[src/rtl/pipe_pkg.sv]
// Shared types for the pipeline sequencer: FSM state encoding, per-stage control bundle, NOP word.
// Pure declarations; no logic, no latency, no flow control.
package pipe_pkg;

    typedef enum logic [2:0] {
        RUN    = 3'd0,
        BRWAIT = 3'd1,
        IMISS  = 3'd2,
        DMISS  = 3'd3,
        HALT   = 3'd4,
        DONE   = 3'd5
    } state_e;

    // Encoding the IF/ID and ID/EX consumers load on fd_flush / dx_bubble (addi x0,x0,0).
    localparam logic [31:0] NOP_INSTR = 32'h0000_0013;

    typedef struct packed {
        logic pc_en;
        logic fd_en;
        logic fd_flush;
        logic dx_en;
        logic dx_bubble;
        logic xm_en;
        logic mw_en;
    } ctrl_t;

    function automatic ctrl_t ctrl_all(input logic en);
        ctrl_t c;
        c.pc_en     = en;
        c.fd_en     = en;
        c.fd_flush  = 1'b0;
        c.dx_en     = en;
        c.dx_bubble = 1'b0;
        c.xm_en     = en;
        c.mw_en     = en;
        return c;
    endfunction

    // Front end held, a bubble enters EX, back end keeps draining.
    function automatic ctrl_t ctrl_stall();
        ctrl_t c;
        c           = ctrl_all(1'b1);
        c.pc_en     = 1'b0;
        c.fd_en     = 1'b0;
        c.dx_bubble = 1'b1;
        return c;
    endfunction

endpackage

[src/rtl/sat_counter.sv]
// Saturating up-counter used for the stall-cycle performance count.
// Counts on the edge after i_inc; no backpressure, holds at all-ones.
module sat_counter #(
    parameter int W = 16
) (
    input  logic         clk,
    input  logic         rst_n,
    input  logic         i_inc,
    output logic [W-1:0] o_cnt
);

    logic [W-1:0] r_cnt;

    always_ff @(posedge clk or negedge rst_n) begin
        if (!rst_n) begin
            r_cnt <= '0;
        end else if (i_inc && (r_cnt != {W{1'b1}})) begin
            r_cnt <= r_cnt + W'(1);
        end
    end

    assign o_cnt = r_cnt;

endmodule

[src/rtl/pipe_stall_ctrl.sv]
// Pipeline sequencer: turns hazard/miss/halt events into per-stage enables, flushes and bubbles.
// Enables are combinational from inputs and state; multi-cycle stalls are sequenced by the FSM.
module pipe_stall_ctrl
    import pipe_pkg::*;
#(
    parameter int BR_STALLS = 2,
    parameter int DRAIN_CYC = 4,
    parameter int CNT_W     = 16
) (
    input  logic             clk,
    input  logic             rst_n,
    input  logic             ld_use,
    input  logic             br_dep,
    input  logic             br_taken,
    input  logic             hlt_id,
    input  logic             imiss,
    input  logic             iready,
    input  logic             dmiss,
    input  logic             dready,
    output logic             pc_en,
    output logic             fd_en,
    output logic             fd_flush,
    output logic             dx_en,
    output logic             dx_bubble,
    output logic             xm_en,
    output logic             mw_en,
    output logic             halted,
    output logic [CNT_W-1:0] stall_cnt
);

    localparam int DRAIN_W = (DRAIN_CYC > 1) ? $clog2(DRAIN_CYC) : 1;

    state_e               r_state;
    state_e               r_ret_state;
    logic [1:0]           r_br_cnt;
    logic [DRAIN_W-1:0]   r_drain_cnt;
    logic                 r_iready_seen;

    state_e               w_nxt_state;
    state_e               w_nxt_ret;
    logic [1:0]           w_nxt_br_cnt;
    logic [DRAIN_W-1:0]   w_nxt_drain;
    logic                 w_nxt_iready_seen;
    ctrl_t                w_ctrl;
    logic                 w_stall_inc;

    always_ff @(posedge clk or negedge rst_n) begin
        if (!rst_n) begin
            r_state       <= RUN;
            r_ret_state   <= RUN;
            r_br_cnt      <= '0;
            r_drain_cnt   <= '0;
            r_iready_seen <= 1'b0;
        end else begin
            r_state       <= w_nxt_state;
            r_ret_state   <= w_nxt_ret;
            r_br_cnt      <= w_nxt_br_cnt;
            r_drain_cnt   <= w_nxt_drain;
            r_iready_seen <= w_nxt_iready_seen;
        end
    end

    always_comb begin
        w_ctrl            = ctrl_all(1'b1);
        w_nxt_state       = r_state;
        w_nxt_ret         = r_ret_state;
        w_nxt_br_cnt      = r_br_cnt;
        w_nxt_drain       = r_drain_cnt;
        w_nxt_iready_seen = r_iready_seen;

        unique case (r_state)
            RUN: begin
                if (dmiss) begin
                    w_ctrl            = ctrl_all(1'b0);
                    w_nxt_state       = DMISS;
                    w_nxt_ret         = RUN;
                    w_nxt_iready_seen = 1'b0;
                end else if (ld_use) begin
                    w_ctrl = ctrl_stall();
                end else if (br_dep) begin
                    // The br_dep cycle itself is the first of the BR_STALLS stall cycles.
                    w_ctrl       = ctrl_stall();
                    w_nxt_br_cnt = 2'(BR_STALLS - 1);
                    if (BR_STALLS > 1) begin
                        w_nxt_state = BRWAIT;
                    end
                end else if (hlt_id) begin
                    w_ctrl.pc_en    = 1'b0;
                    w_ctrl.fd_flush = 1'b1;
                    w_nxt_drain     = DRAIN_W'(DRAIN_CYC - 1);
                    w_nxt_state     = HALT;
                end else if (br_taken) begin
                    w_ctrl.fd_flush = 1'b1;
                    if (imiss) begin
                        w_nxt_state = IMISS;
                    end
                end else if (imiss) begin
                    w_ctrl      = ctrl_stall();
                    w_nxt_state = IMISS;
                end
            end

            BRWAIT: begin
                if (dmiss) begin
                    w_ctrl      = ctrl_all(1'b0);
                    w_nxt_state = DMISS;
                    w_nxt_ret   = BRWAIT;
                end else begin
                    w_ctrl       = ctrl_stall();
                    w_nxt_br_cnt = r_br_cnt - 2'd1;
                    if (r_br_cnt <= 2'd1) begin
                        w_nxt_state = RUN;
                    end
                end
            end

            IMISS: begin
                if (dmiss) begin
                    w_ctrl            = ctrl_all(1'b0);
                    w_nxt_state       = DMISS;
                    w_nxt_ret         = IMISS;
                    w_nxt_iready_seen = iready;
                end else begin
                    w_ctrl = ctrl_stall();
                    if (iready) begin
                        w_nxt_state = RUN;
                    end
                end
            end

            DMISS: begin
                w_ctrl = ctrl_all(1'b0);
                if (iready && (r_ret_state == IMISS)) begin
                    w_nxt_iready_seen = 1'b1;
                end
                if (dready) begin
                    w_nxt_iready_seen = 1'b0;
                    // A fill that completed under the D-miss retires the I-miss on the way back.
                    if ((r_ret_state == IMISS) && (r_iready_seen || iready)) begin
                        w_nxt_state = RUN;
                    end else begin
                        w_nxt_state = r_ret_state;
                    end
                end
            end

            HALT: begin
                if (dmiss) begin
                    w_ctrl      = ctrl_all(1'b0);
                    w_nxt_state = DMISS;
                    w_nxt_ret   = HALT;
                end else begin
                    w_ctrl = ctrl_stall();
                    if (r_drain_cnt == '0) begin
                        w_nxt_state = DONE;
                    end else begin
                        w_nxt_drain = r_drain_cnt - DRAIN_W'(1);
                    end
                end
            end

            DONE: begin
                w_ctrl = ctrl_all(1'b0);
            end

            default: begin
                w_nxt_state = RUN;
            end
        endcase

        if (!rst_n) begin
            w_ctrl = ctrl_all(1'b1);
        end
    end

    assign w_stall_inc = !w_ctrl.pc_en && (r_state != HALT) && (r_state != DONE);

    sat_counter #(
        .W (CNT_W)
    ) u_stall_cnt (
        .clk   (clk),
        .rst_n (rst_n),
        .i_inc (w_stall_inc),
        .o_cnt (stall_cnt)
    );

    assign pc_en     = w_ctrl.pc_en;
    assign fd_en     = w_ctrl.fd_en;
    assign fd_flush  = w_ctrl.fd_flush;
    assign dx_en     = w_ctrl.dx_en;
    assign dx_bubble = w_ctrl.dx_bubble;
    assign xm_en     = w_ctrl.xm_en;
    assign mw_en     = w_ctrl.mw_en;
    assign halted    = (r_state == DONE);

endmodule

[config.mk]
export PLATFORM = asap7
export DESIGN_NAME = pipe_stall_ctrl
export DESIGN_NICKNAME = d
export VERILOG_FILES = /design/src/rtl/pipe_pkg.sv /design/src/rtl/sat_counter.sv /design/src/rtl/pipe_stall_ctrl.sv
export SDC_FILE = /design/constraint.sdc
export NUM_CORES = 1
export LEC_CHECK = 0
export ABC_CLOCK_PERIOD_IN_PS = 480
export BUFFER_PORTS_ARGS = -buffer_cell BUFx2_ASAP7_75t_R
export CORE_MARGIN = 1.2
export CORE_UTILIZATION = 40
export CORNER = BC
export CTS_BUF_LIST = BUFx16f_ASAP7_75t_R
export DETAILED_ROUTE_END_ITERATION = 10
export PLACE_DENSITY = 0.66
export SLEW_MARGIN = 20
export SYNTH_ARGS = -nofsm -noshare
export SYNTH_HDL_FRONTEND = slang
export SYNTH_SLANG_ARGS = --single-unit
[constraint.sdc]
# times in ps, capacitances in fF
create_clock -name clk -period 480 [get_ports clk]
set_clock_uncertainty 15 [all_clocks]
set_input_delay 24 -clock clk [delete_from_list [all_inputs] [get_ports clk]]
set_output_delay 24 -clock clk [all_outputs]
set_load 0.5 [all_outputs]
=== After elaboration in Yosys (flattened, before gate mapping) ===
Cells that the tools add are included.

* Register bits: 27
* Bits in latches: 0
* RAM bits: 0
* Memory bits (read-only): 0
* Input port bits: 10
* Word-level logic and storage cells: 109
* Memories: 0

* $add $sub $neg: 3
* Multiply operators: 0
* Divide/modulo/power cells: 0
* $lt $le $gt $ge: 1
* Equality and inequality tests: 28
* Shifts and indexed selects: 0
* Mux-type cells: 50
* Bitwise operators: 1
* Reduce and logical (&&, ||, !) cells: 20

{| class="wikitable"
|+ Operators by type and width
! operator !! count
|-
| 3-bit 2-to-1 mux || 17
|-
| 7-bit 2-to-1 mux || 5
|-
| 2-bit != test, second input constant || 13
|-
| 2-bit 2-to-1 mux || 11
|-
| 3-bit != test, second input constant || 7
|-
| 7-bit one-hot mux with 3 select lines || 1
|-
| 3-bit one-hot mux with 6 select lines || 1
|-
| 16-bit by 1-bit adder with 16-bit output, second input constant || 1
|-
| 16-bit != test, second input constant || 1
|-
| 7-bit AND reduction || 2
|-
| 4-bit 2-to-1 mux || 3
|-
| 3-bit one-hot mux with 4 select lines || 1
|-
| 5-bit AND reduction || 2
|-
| 3-bit by 2-bit equality test with 1-bit output, second input constant || 3
|-
| 1-bit 2-to-1 mux || 8
|-
| 2-bit one-hot mux with 2 select lines || 2
|-
| 3-bit equality test, second input constant || 2
|-
| 1-bit logical AND || 5
|-
| 5-bit != test, second input constant || 1
|-
| 4-bit AND reduction || 1
|-
| 2-bit nonzero test || 2
|-
| 4-bit nonzero test || 1
|-
| 2-bit by 1-bit subtractor with 2-bit output, second input constant || 2
|-
| 3-bit by 1-bit equality test with 1-bit output, second input constant || 1
|-
| 10 further kinds || 10
|}

=== Logic depth before layout (Yosys ltp) ===
Gate-level depths: netlist of the first run.

* Word-level depth: 12
* Gate-level depth with buffers: 7
* Gate-level depth less buffers: 5

=== Cells and area by module ===
From an unflattened synthesis of the first run, not the netlist that was laid out.

* Cell total of the unflattened synthesis: 201
* Area, all modules: 26.550 um2

{| class="wikitable"
|+ By module, submodules not included
! module !! times used !! cells an instance !! area an instance (um2) !! sequential area each (um2)
|-
| pipe_stall_ctrl || 1 || 120 || 14.493 || 4.170
|-
| sat_counter || 1 || 81 || 12.058 || 6.065
|}

=== Worst setup path after synthesis of the first run ===
OpenSTA, ideal clock, no wires.

* Path type: reg-to-reg
* Start point: register u_stall_cnt.r_cnt[0] (netlist: u_stall_cnt.o_cnt[0])
* End point: register u_stall_cnt.r_cnt[2] (netlist: u_stall_cnt.o_cnt[2])
* Library setup time: 15.2 ps
* Data arrival time: 206.7 ps
* Data required time: 449.8 ps
* Path slack: 243.1 ps
* Cell stages (with the launch flop): 8
* Path buffers: 2
* Period minus slack after synthesis: 236.9 ps
* Cell sequence: DFFASRHQNx1 > OR5x1 > BUFx3 > OR5x2 > NOR2x2 > BUFx6f > OR4x2 > XNOR2x1

* Cells in the longest elaborated chain, start to end: 2
* Elaborated cells on any way between the ends: 3
* Those cells by class: 1 x add/sub; 1 x eq/ne; 1 x reduce/logical

{| class="wikitable"
|+ RTL lines
! item !! RTL line !! text
|-
| from (decl) || sat_counter.sv:12 || <nowiki>logic [W-1:0] r_cnt;</nowiki>
|-
| from (signal assigned) || sat_counter.sv:18 || <nowiki>r_cnt <= r_cnt + W'(1);</nowiki>
|-
| parallel branches: the longest is 2 deep, another holds 16-bit by 1-bit adder with 16-bit output || - ||
|}

Parallel ways; which one is timed is not known.
A chain may end at the register's enable or synchronous reset.

=== Worst setup path in the final report of the first run ===
* Start point: register r_state[1]
* End point: register u_stall_cnt.r_cnt[3] (netlist: u_stall_cnt.o_cnt[3])

* Cells in the longest elaborated chain, start to end: 8
* Elaborated cells on any way between the ends: 16
* Those cells by class: 7 x eq/ne; 2 x mux; 7 x reduce/logical

{| class="wikitable"
|+ RTL lines
! item !! RTL line !! text
|-
| from (decl) || pipe_stall_ctrl.sv:33 || <nowiki>state_e r_state;</nowiki>
|-
| from (signal assigned) || pipe_stall_ctrl.sv:55 || <nowiki>r_state <= w_nxt_state;</nowiki>
|-
| 3-bit equality test, or another cell as far along || pipe_stall_ctrl.sv:71 || <nowiki>unique case (r_state)</nowiki>
|-
| 3-bit OR reduction (no source line) or 2-bit OR reduction (tied branches) || - ||
|-
| 7-bit one-hot mux with 3 select lines || pipe_stall_ctrl.sv:71 ||
|-
| 7-bit 2-to-1 mux || pipe_stall_ctrl.sv:171 || <nowiki>if (!rst_n) begin</nowiki>
|-
| 1-bit zero test || pipe_stall_ctrl.sv:176 || <nowiki>assign w_stall_inc = !w_ctrl.pc_en && (r_state != HALT) && (r_state != DONE);</nowiki>
|-
| 1-bit logical AND || pipe_stall_ctrl.sv:176 ||
|-
| 1-bit logical AND (*) || pipe_stall_ctrl.sv:176 ||
|-
| 1-bit logical AND (*) || sat_counter.sv:17 || <nowiki>end else if (i_inc && (r_cnt != {W{1'b1}})) begin</nowiki>
|}

Every way passes the cells marked *; elsewhere a longest branch is shown, timed or not.

==> results of run 1 <==
cell type report:
cell class	count	area (µm²)
repair buffers	35	2.566
well taps	58	1.691
inverters	33	1.443
fillers	355	31.17
clock buffers	3	0.9623
flip-flops and latches	27	10.24
clock inverters	1	0.1021
tie cells	27	1.181
multi-input cells	127	14.07
worst max-delay path, stage by stage (launching register included):
cell and delay [ps]:
DFFASRHQNx1 85, NAND2x2 35, OR5x1 31, OAI21x1 31, OR5x1 39, XNOR2x2 22
cell usage in the layout, fill, tap and decap left out, drive strengths merged, types with 5 or more instances in the layout:
master	instances
TIEHI	27
XNOR2	13
OA21	7
DFFASRHQN	27
NAND2	10
OR4	12
OR3	13
AND3	6
AO21	17
AND4	6
INV	34
BUF	38
OAI21	8
AND2	5
OR5	6
power by group:
group	switching, mW	internal (mW)
Clock	0.0334	0.0589
Combinational	0.104	0.107
Sequential	0.0459	0.113
Total	0.183	0.279
routing by layer:
layer  vias to the layer above  part of all wire, %  wire length [µm]
M1                         753                    -                 -
M2                        1108                   43               220
M3                         113                   44               224
M4                          22                  8.9                46
M5                           0                  4.3                22
M6                           0                    0                 0
M7                           -                    0                 0
cells by family after synthesis:
group	Yosys count
buffers and inverters	45
other	1
flip-flops	27
AO/OA/AOI/OAI	46
AND/OR/NAND/NOR	68
XOR/XNOR	13
worst paths after layout:
check                                    from                    to  slack [ps]  cells past startpoint
min in group asynchronous               rst_n         r_iready_seen           6                      2
worst max register to register     r_state[1]  u_stall_cnt.o_cnt[3]         203                      5
worst max-delay path               r_state[1]  u_stall_cnt.o_cnt[3]         203                      5
max in group asynchronous               rst_n  u_stall_cnt.o_cnt[5]         424                      2
worst min register to register  r_iready_seen         r_iready_seen          26                      1
worst min-delay path                   dready         r_iready_seen           3                      3
stage by stage:
stage                     util, %  setup WS (ps)  std cells  hold WS [ps]
final                       50.85          203.3        311         3.292
after global routing        50.85          197.5        311         4.099
after CTS                   50.85          206.6        311         3.761
after detailed placement    49.06          207.6        306         26.17
after global placement      49.06          211.1        306         26.57
after floorplan                 -          243.1        226        -7.904
state kept, by name, indices dropped and copies added (netlist names):
signal             flops
r_br_cnt               2
r_drain_cnt            2
r_iready_seen          1
r_ret_state            3
r_state                3
u_stall_cnt.o_cnt     16
==> results.toml, run 1 <==
[worst_setup_path]
path_class = "reg -> reg"
end_kind = "flip-flop"
start_kind = "flip-flop"
cp_max_fo = 18
cp_data_required_time_ps = 481
worstPathArrival_ps = 278

[clock_tree]
cts_tree = "done"
clk_latency_ps = 30
cts_root_buf = "BUFx16f"
clk_path_buf_depth = 2
clk_pin_slew_ps = 10
cts_post_setup_buffers_inserted = 0
cts-htree-levels = 1
cts_hold_buf = 1
clkSinkCount = 27
ctsResizeCount = 0
numCtsBuffers = 3

[cells_and_area]
stdcell_area_um2 = 32.25
syn_to_final_growth_pct = 20.35
nNetsFinal = 264
diodes = 0
drive_gt1_share_pct = 31.23

[global_routing]
globalRoute.totalOverflow = 0
use_m4_pct = 1.985
use_m2_pct = 14.40
m3_usage_pct = 9.496
grt_pass1_vias = 1751
grt_max_degree = 32
grt_usage_pct = 5.669
busiest_layer = "M2"
grt_pass1_wl_um = 832

[synthesis]
synth-simple-area-share_pct = 25.57
synthTopCellsByArea = "DFFASRHQNx1, XNOR2x1, INVx1"
yosysTopAreaCell = "DFFASRHQNx1"
synth_ff_type = "DFFASRHQNx1"
avgSynthCellArea_um2 = 0.1340
synthArstFlopShare_pct = 100.0
synth_comb_area_leader = "simple AND/OR/NAND/NOR gates"
synth_top_area_share_pct = 38.19
yosys_warnings = 1
synth_xor_area_share_pct = 8.433
syn_inst = 200
post_synth_num_cell_types = 35
synth_area_um2 = 26.80
ys_seq_area_share_pct = 38.19
synth-compound-area-share_pct = 18.50
synthTopCellsByCount = "INVx1, DFFASRHQNx1, AO21x1, XNOR2x1"
ys_ff_latch = 27
synth-adder-area-share_pct = 0
synthMostInstantiatedCell = "INVx1"

[die]
chipHeight_um = 10.59
start_util_pct = 42.25
row_count = 29
core_region_area_um2 = 63.42
die_x_um = 10.59
io_pins = 34
fp.dieArea_um2 = 112.0

[power]
vdd_drop_max_mv = 2.961
p_per_area_mw_per_mm2 = 14330
leakagePower_nw = 16.96
power_mw = 0.4622

[sta]
finalCriticalPeriod_ps = 276.7
setup-tns-final_ps = 0
slew_headroom_pct = 64.12
clock.fmax_ghz = 3.614
rsz0062_at_grt = "false"
final-hold-violation-count = 0
tightest_slew_ps = 114.8
timing.final.max_slew_violations = 0
period_share_pct = 57.64
finalSetupViolCount = 0

[place]
gp_congestion = 0.5365
hpwl_um = 383.5
placed_cell_area_um2 = 31.11
port_buffers = 33

[drt]
drtPass1Iterations = 3
ant_nets = 0
drt-vias-per-instance = 6.418
wl_per_cell_um = 1.653
drt_iter0_markers = 59
totalWireLength_um = 514
vias = 1996
drc = 0

[run_status]
status = "complete, no violations"

[flow_run]
drv_cap = 0

[min_path]
hp-class = "in -> reg"
Power figures use the tool's default switching activity.
==> run 2, diff against run 1 <==
--- a/config.mk
+++ b/config.mk
@@ -5,7 +5,7 @@
 export SDC_FILE = /design/constraint.sdc
 export NUM_CORES = 1
 export LEC_CHECK = 0
-export ABC_CLOCK_PERIOD_IN_PS = 480
+export ABC_CLOCK_PERIOD_IN_PS = 265
 export BUFFER_PORTS_ARGS = -buffer_cell BUFx2_ASAP7_75t_R
 export CORE_MARGIN = 1.2
 export CORE_UTILIZATION = 40
==> constraint.sdc (replaced) <==
# times in ps, capacitances in fF
create_clock -name clk -period 265 [get_ports clk]
set_clock_uncertainty 15 [all_clocks]
set_input_delay 13.25 -clock clk [delete_from_list [all_inputs] [get_ports clk]]
set_output_delay 13.25 -clock clk [all_outputs]
set_load 0.5 [all_outputs]
==> results.toml, run 2 (synthesis results as in run 1) <==
[cells_and_area]
syn_to_final_growth_pct = 23.45
multi_input_comb_area_um2 = 14.07
utilization_pct = 52.16
final_common_cell = "BUFx2"
fill_cells = 377
seqCellArea_um2 = 10.24
diodes = 0
stdcell_area_um2 = 33.08
layout_common_cells = "BUFx2, INVx1, DFFASRHQNx1, TIEHIx1, AO21x1"
nNetsFinal = 274
drive_gt1_share_pct = 33.84
largest_register_ffs = 16

[worst_setup_path]
worstPathArrival_ps = 234
path_class = "reg -> reg"
cp_max_fo = 11
critPathTopFamily = "simple AND/OR/NAND/NOR gates"
cp_num_buf_inv = 0
cp_data_required_time_ps = 268
cpPeakStageDelay_ps = 51
slowest_stage = "DFFASRHQNx1"
crit_path_cell_trace = "OR4x1, OR5x2, NOR2x2, OR5x1, XNOR2x2"
r2r_slack_ps = 34
start_kind = "flip-flop"
end_kind = "flip-flop"

[place]
gp_congestion = 0.5517
hpwl_um = 414.6
port_buffers = 33
placed_cell_area_um2 = 31.73

[clock_tree]
cts-htree-levels = 1
numCtsBuffers = 3
clkSinkCount = 27
cts_post_setup_buffers_inserted = 0
clk_pin_slew_ps = 12
cts_root_buf = "BUFx16f"
clk_latency_ps = 31
cts_tree = "done"
clk_path_buf_depth = 2

[power]
pwr-share-clk_pct = 19.6
swShare_pct = 39.34
p_per_area_mw_per_mm2 = 25890
comb_power_share_pct = 50.5
power_mw = 0.8564
p_switching_mw = 0.3369
vdd_drop_max_mv = 5.595
power_frac_seq_pct = 29.9
p_int_mw = 0.5194
leakagePower_nw = 17.67

[die]
io_pins = 34
core_region_area_um2 = 63.42
start_util_pct = 42.25
row_count = 29
die_x_um = 10.59
chipHeight_um = 10.59
fp.dieArea_um2 = 112.0

[sta]
timing.final.max_slew_violations = 0
period_share_pct = 87.10
rsz0062_at_grt = "false"
clock.fmax_ghz = 4.332
slew_headroom_pct = 75.74
finalCriticalPeriod_ps = 230.8
finalSetupViolCount = 0
final-hold-violation-count = 0
tightest_slew_ps = 77.64
setup-tns-final_ps = 0

[drt]
wl_m4_um = 62
ant_nets = 0
vias = 2116
drt_iter0_markers = 58
wl_m3_um = 239
drtPass1Iterations = 3
wl_m2_um = 223
drt-vias-per-instance = 6.592
drc = 0
highest_layer = "M5"
totalWireLength_um = 546
wl_per_cell_um = 1.701

[min_path]
hp-class = "in -> reg"

[global_routing]
grt_max_degree = 23
globalRoute.totalOverflow = 0
grt_pass1_vias = 1924
grt_usage_pct = 6.155
grt_pass1_wl_um = 908

[run_status]
status = "complete, no violations"

[flow_run]
drv_cap = 0
==> run 2: cell count changes in the layout (fill, tap and decap cells not counted), sizes merged <==
cell,change
BUF,+10
==> run 2: per-layer routing <==
metal / track usage [%] / vias up
M1: - / 776
M2: 15.49 / 1177
M3: 10.78 / 141
M4: 2.093 / 22
M5: 1.796 / 0
M6: 0 / 0
M7: 0 / -
==> run 2: cell type report <==
cell class | instances | share of cell area (%)
clock buffer | 3 | 2.909
clock inverter | 1 | 0.3085
inverter | 33 | 4.363
multi-input combinational | 127 | 42.53
sequential | 27 | 30.94
tap | 58 | 5.112
tie | 27 | 3.570
timing repair buffer | 45 | 10.27
==> run 2: worst register-to-register path, stage by stage, from the launching register on <==
cell and delay (ps):
DFFASRHQNx1 51, OR4x1 37, OR5x2 48, NOR2x2 23
OR5x1 25, XNOR2x2 21
==> run 2: worst paths after layout <==
path                                         end                  from  cells after the start
setup / recovery            u_stall_cnt.o_cnt[3]  u_stall_cnt.o_cnt[5]                      5
hold / removal                     r_iready_seen                iready                      4
setup reg to reg            u_stall_cnt.o_cnt[3]  u_stall_cnt.o_cnt[5]                      5
hold reg to reg                    r_iready_seen         r_iready_seen                      1
max in group asynchronous  u_stall_cnt.o_cnt[14]                 rst_n                      4
min in group asynchronous          r_iready_seen                 rst_n                      4
==> run 2: power by group through the flow <==
stage                     combinational [mW]  sequential (mW)  clock (mW)
after floorplan                        0.359            0.253           0
after global placement                 0.431            0.258           0
after detailed placement               0.431            0.259           0
after CTS                              0.435            0.256       0.170
after global routing                   0.455            0.261       0.175
final                                  0.433            0.256       0.168
==> run 2: repair_timing <==
item / 4_1_cts / 5_1_grt
resized for setup: 0 / 0
hold buffers: 4 / 0
endpoints found under the hold margin: 6 / 0
==> run 2: per-stage QoR <==
stage	cells	hold WS (ps)	worst slack (ps)
2_1_floorplan	226	-18.65	28.10
3_3_place_gp	313	2.898	37.79
3_5_place_dp	313	2.828	35.80
4_1_cts	321	1.690	34.97
5_1_grt	321	2.431	26.60
6_report	321	1.913	34.18
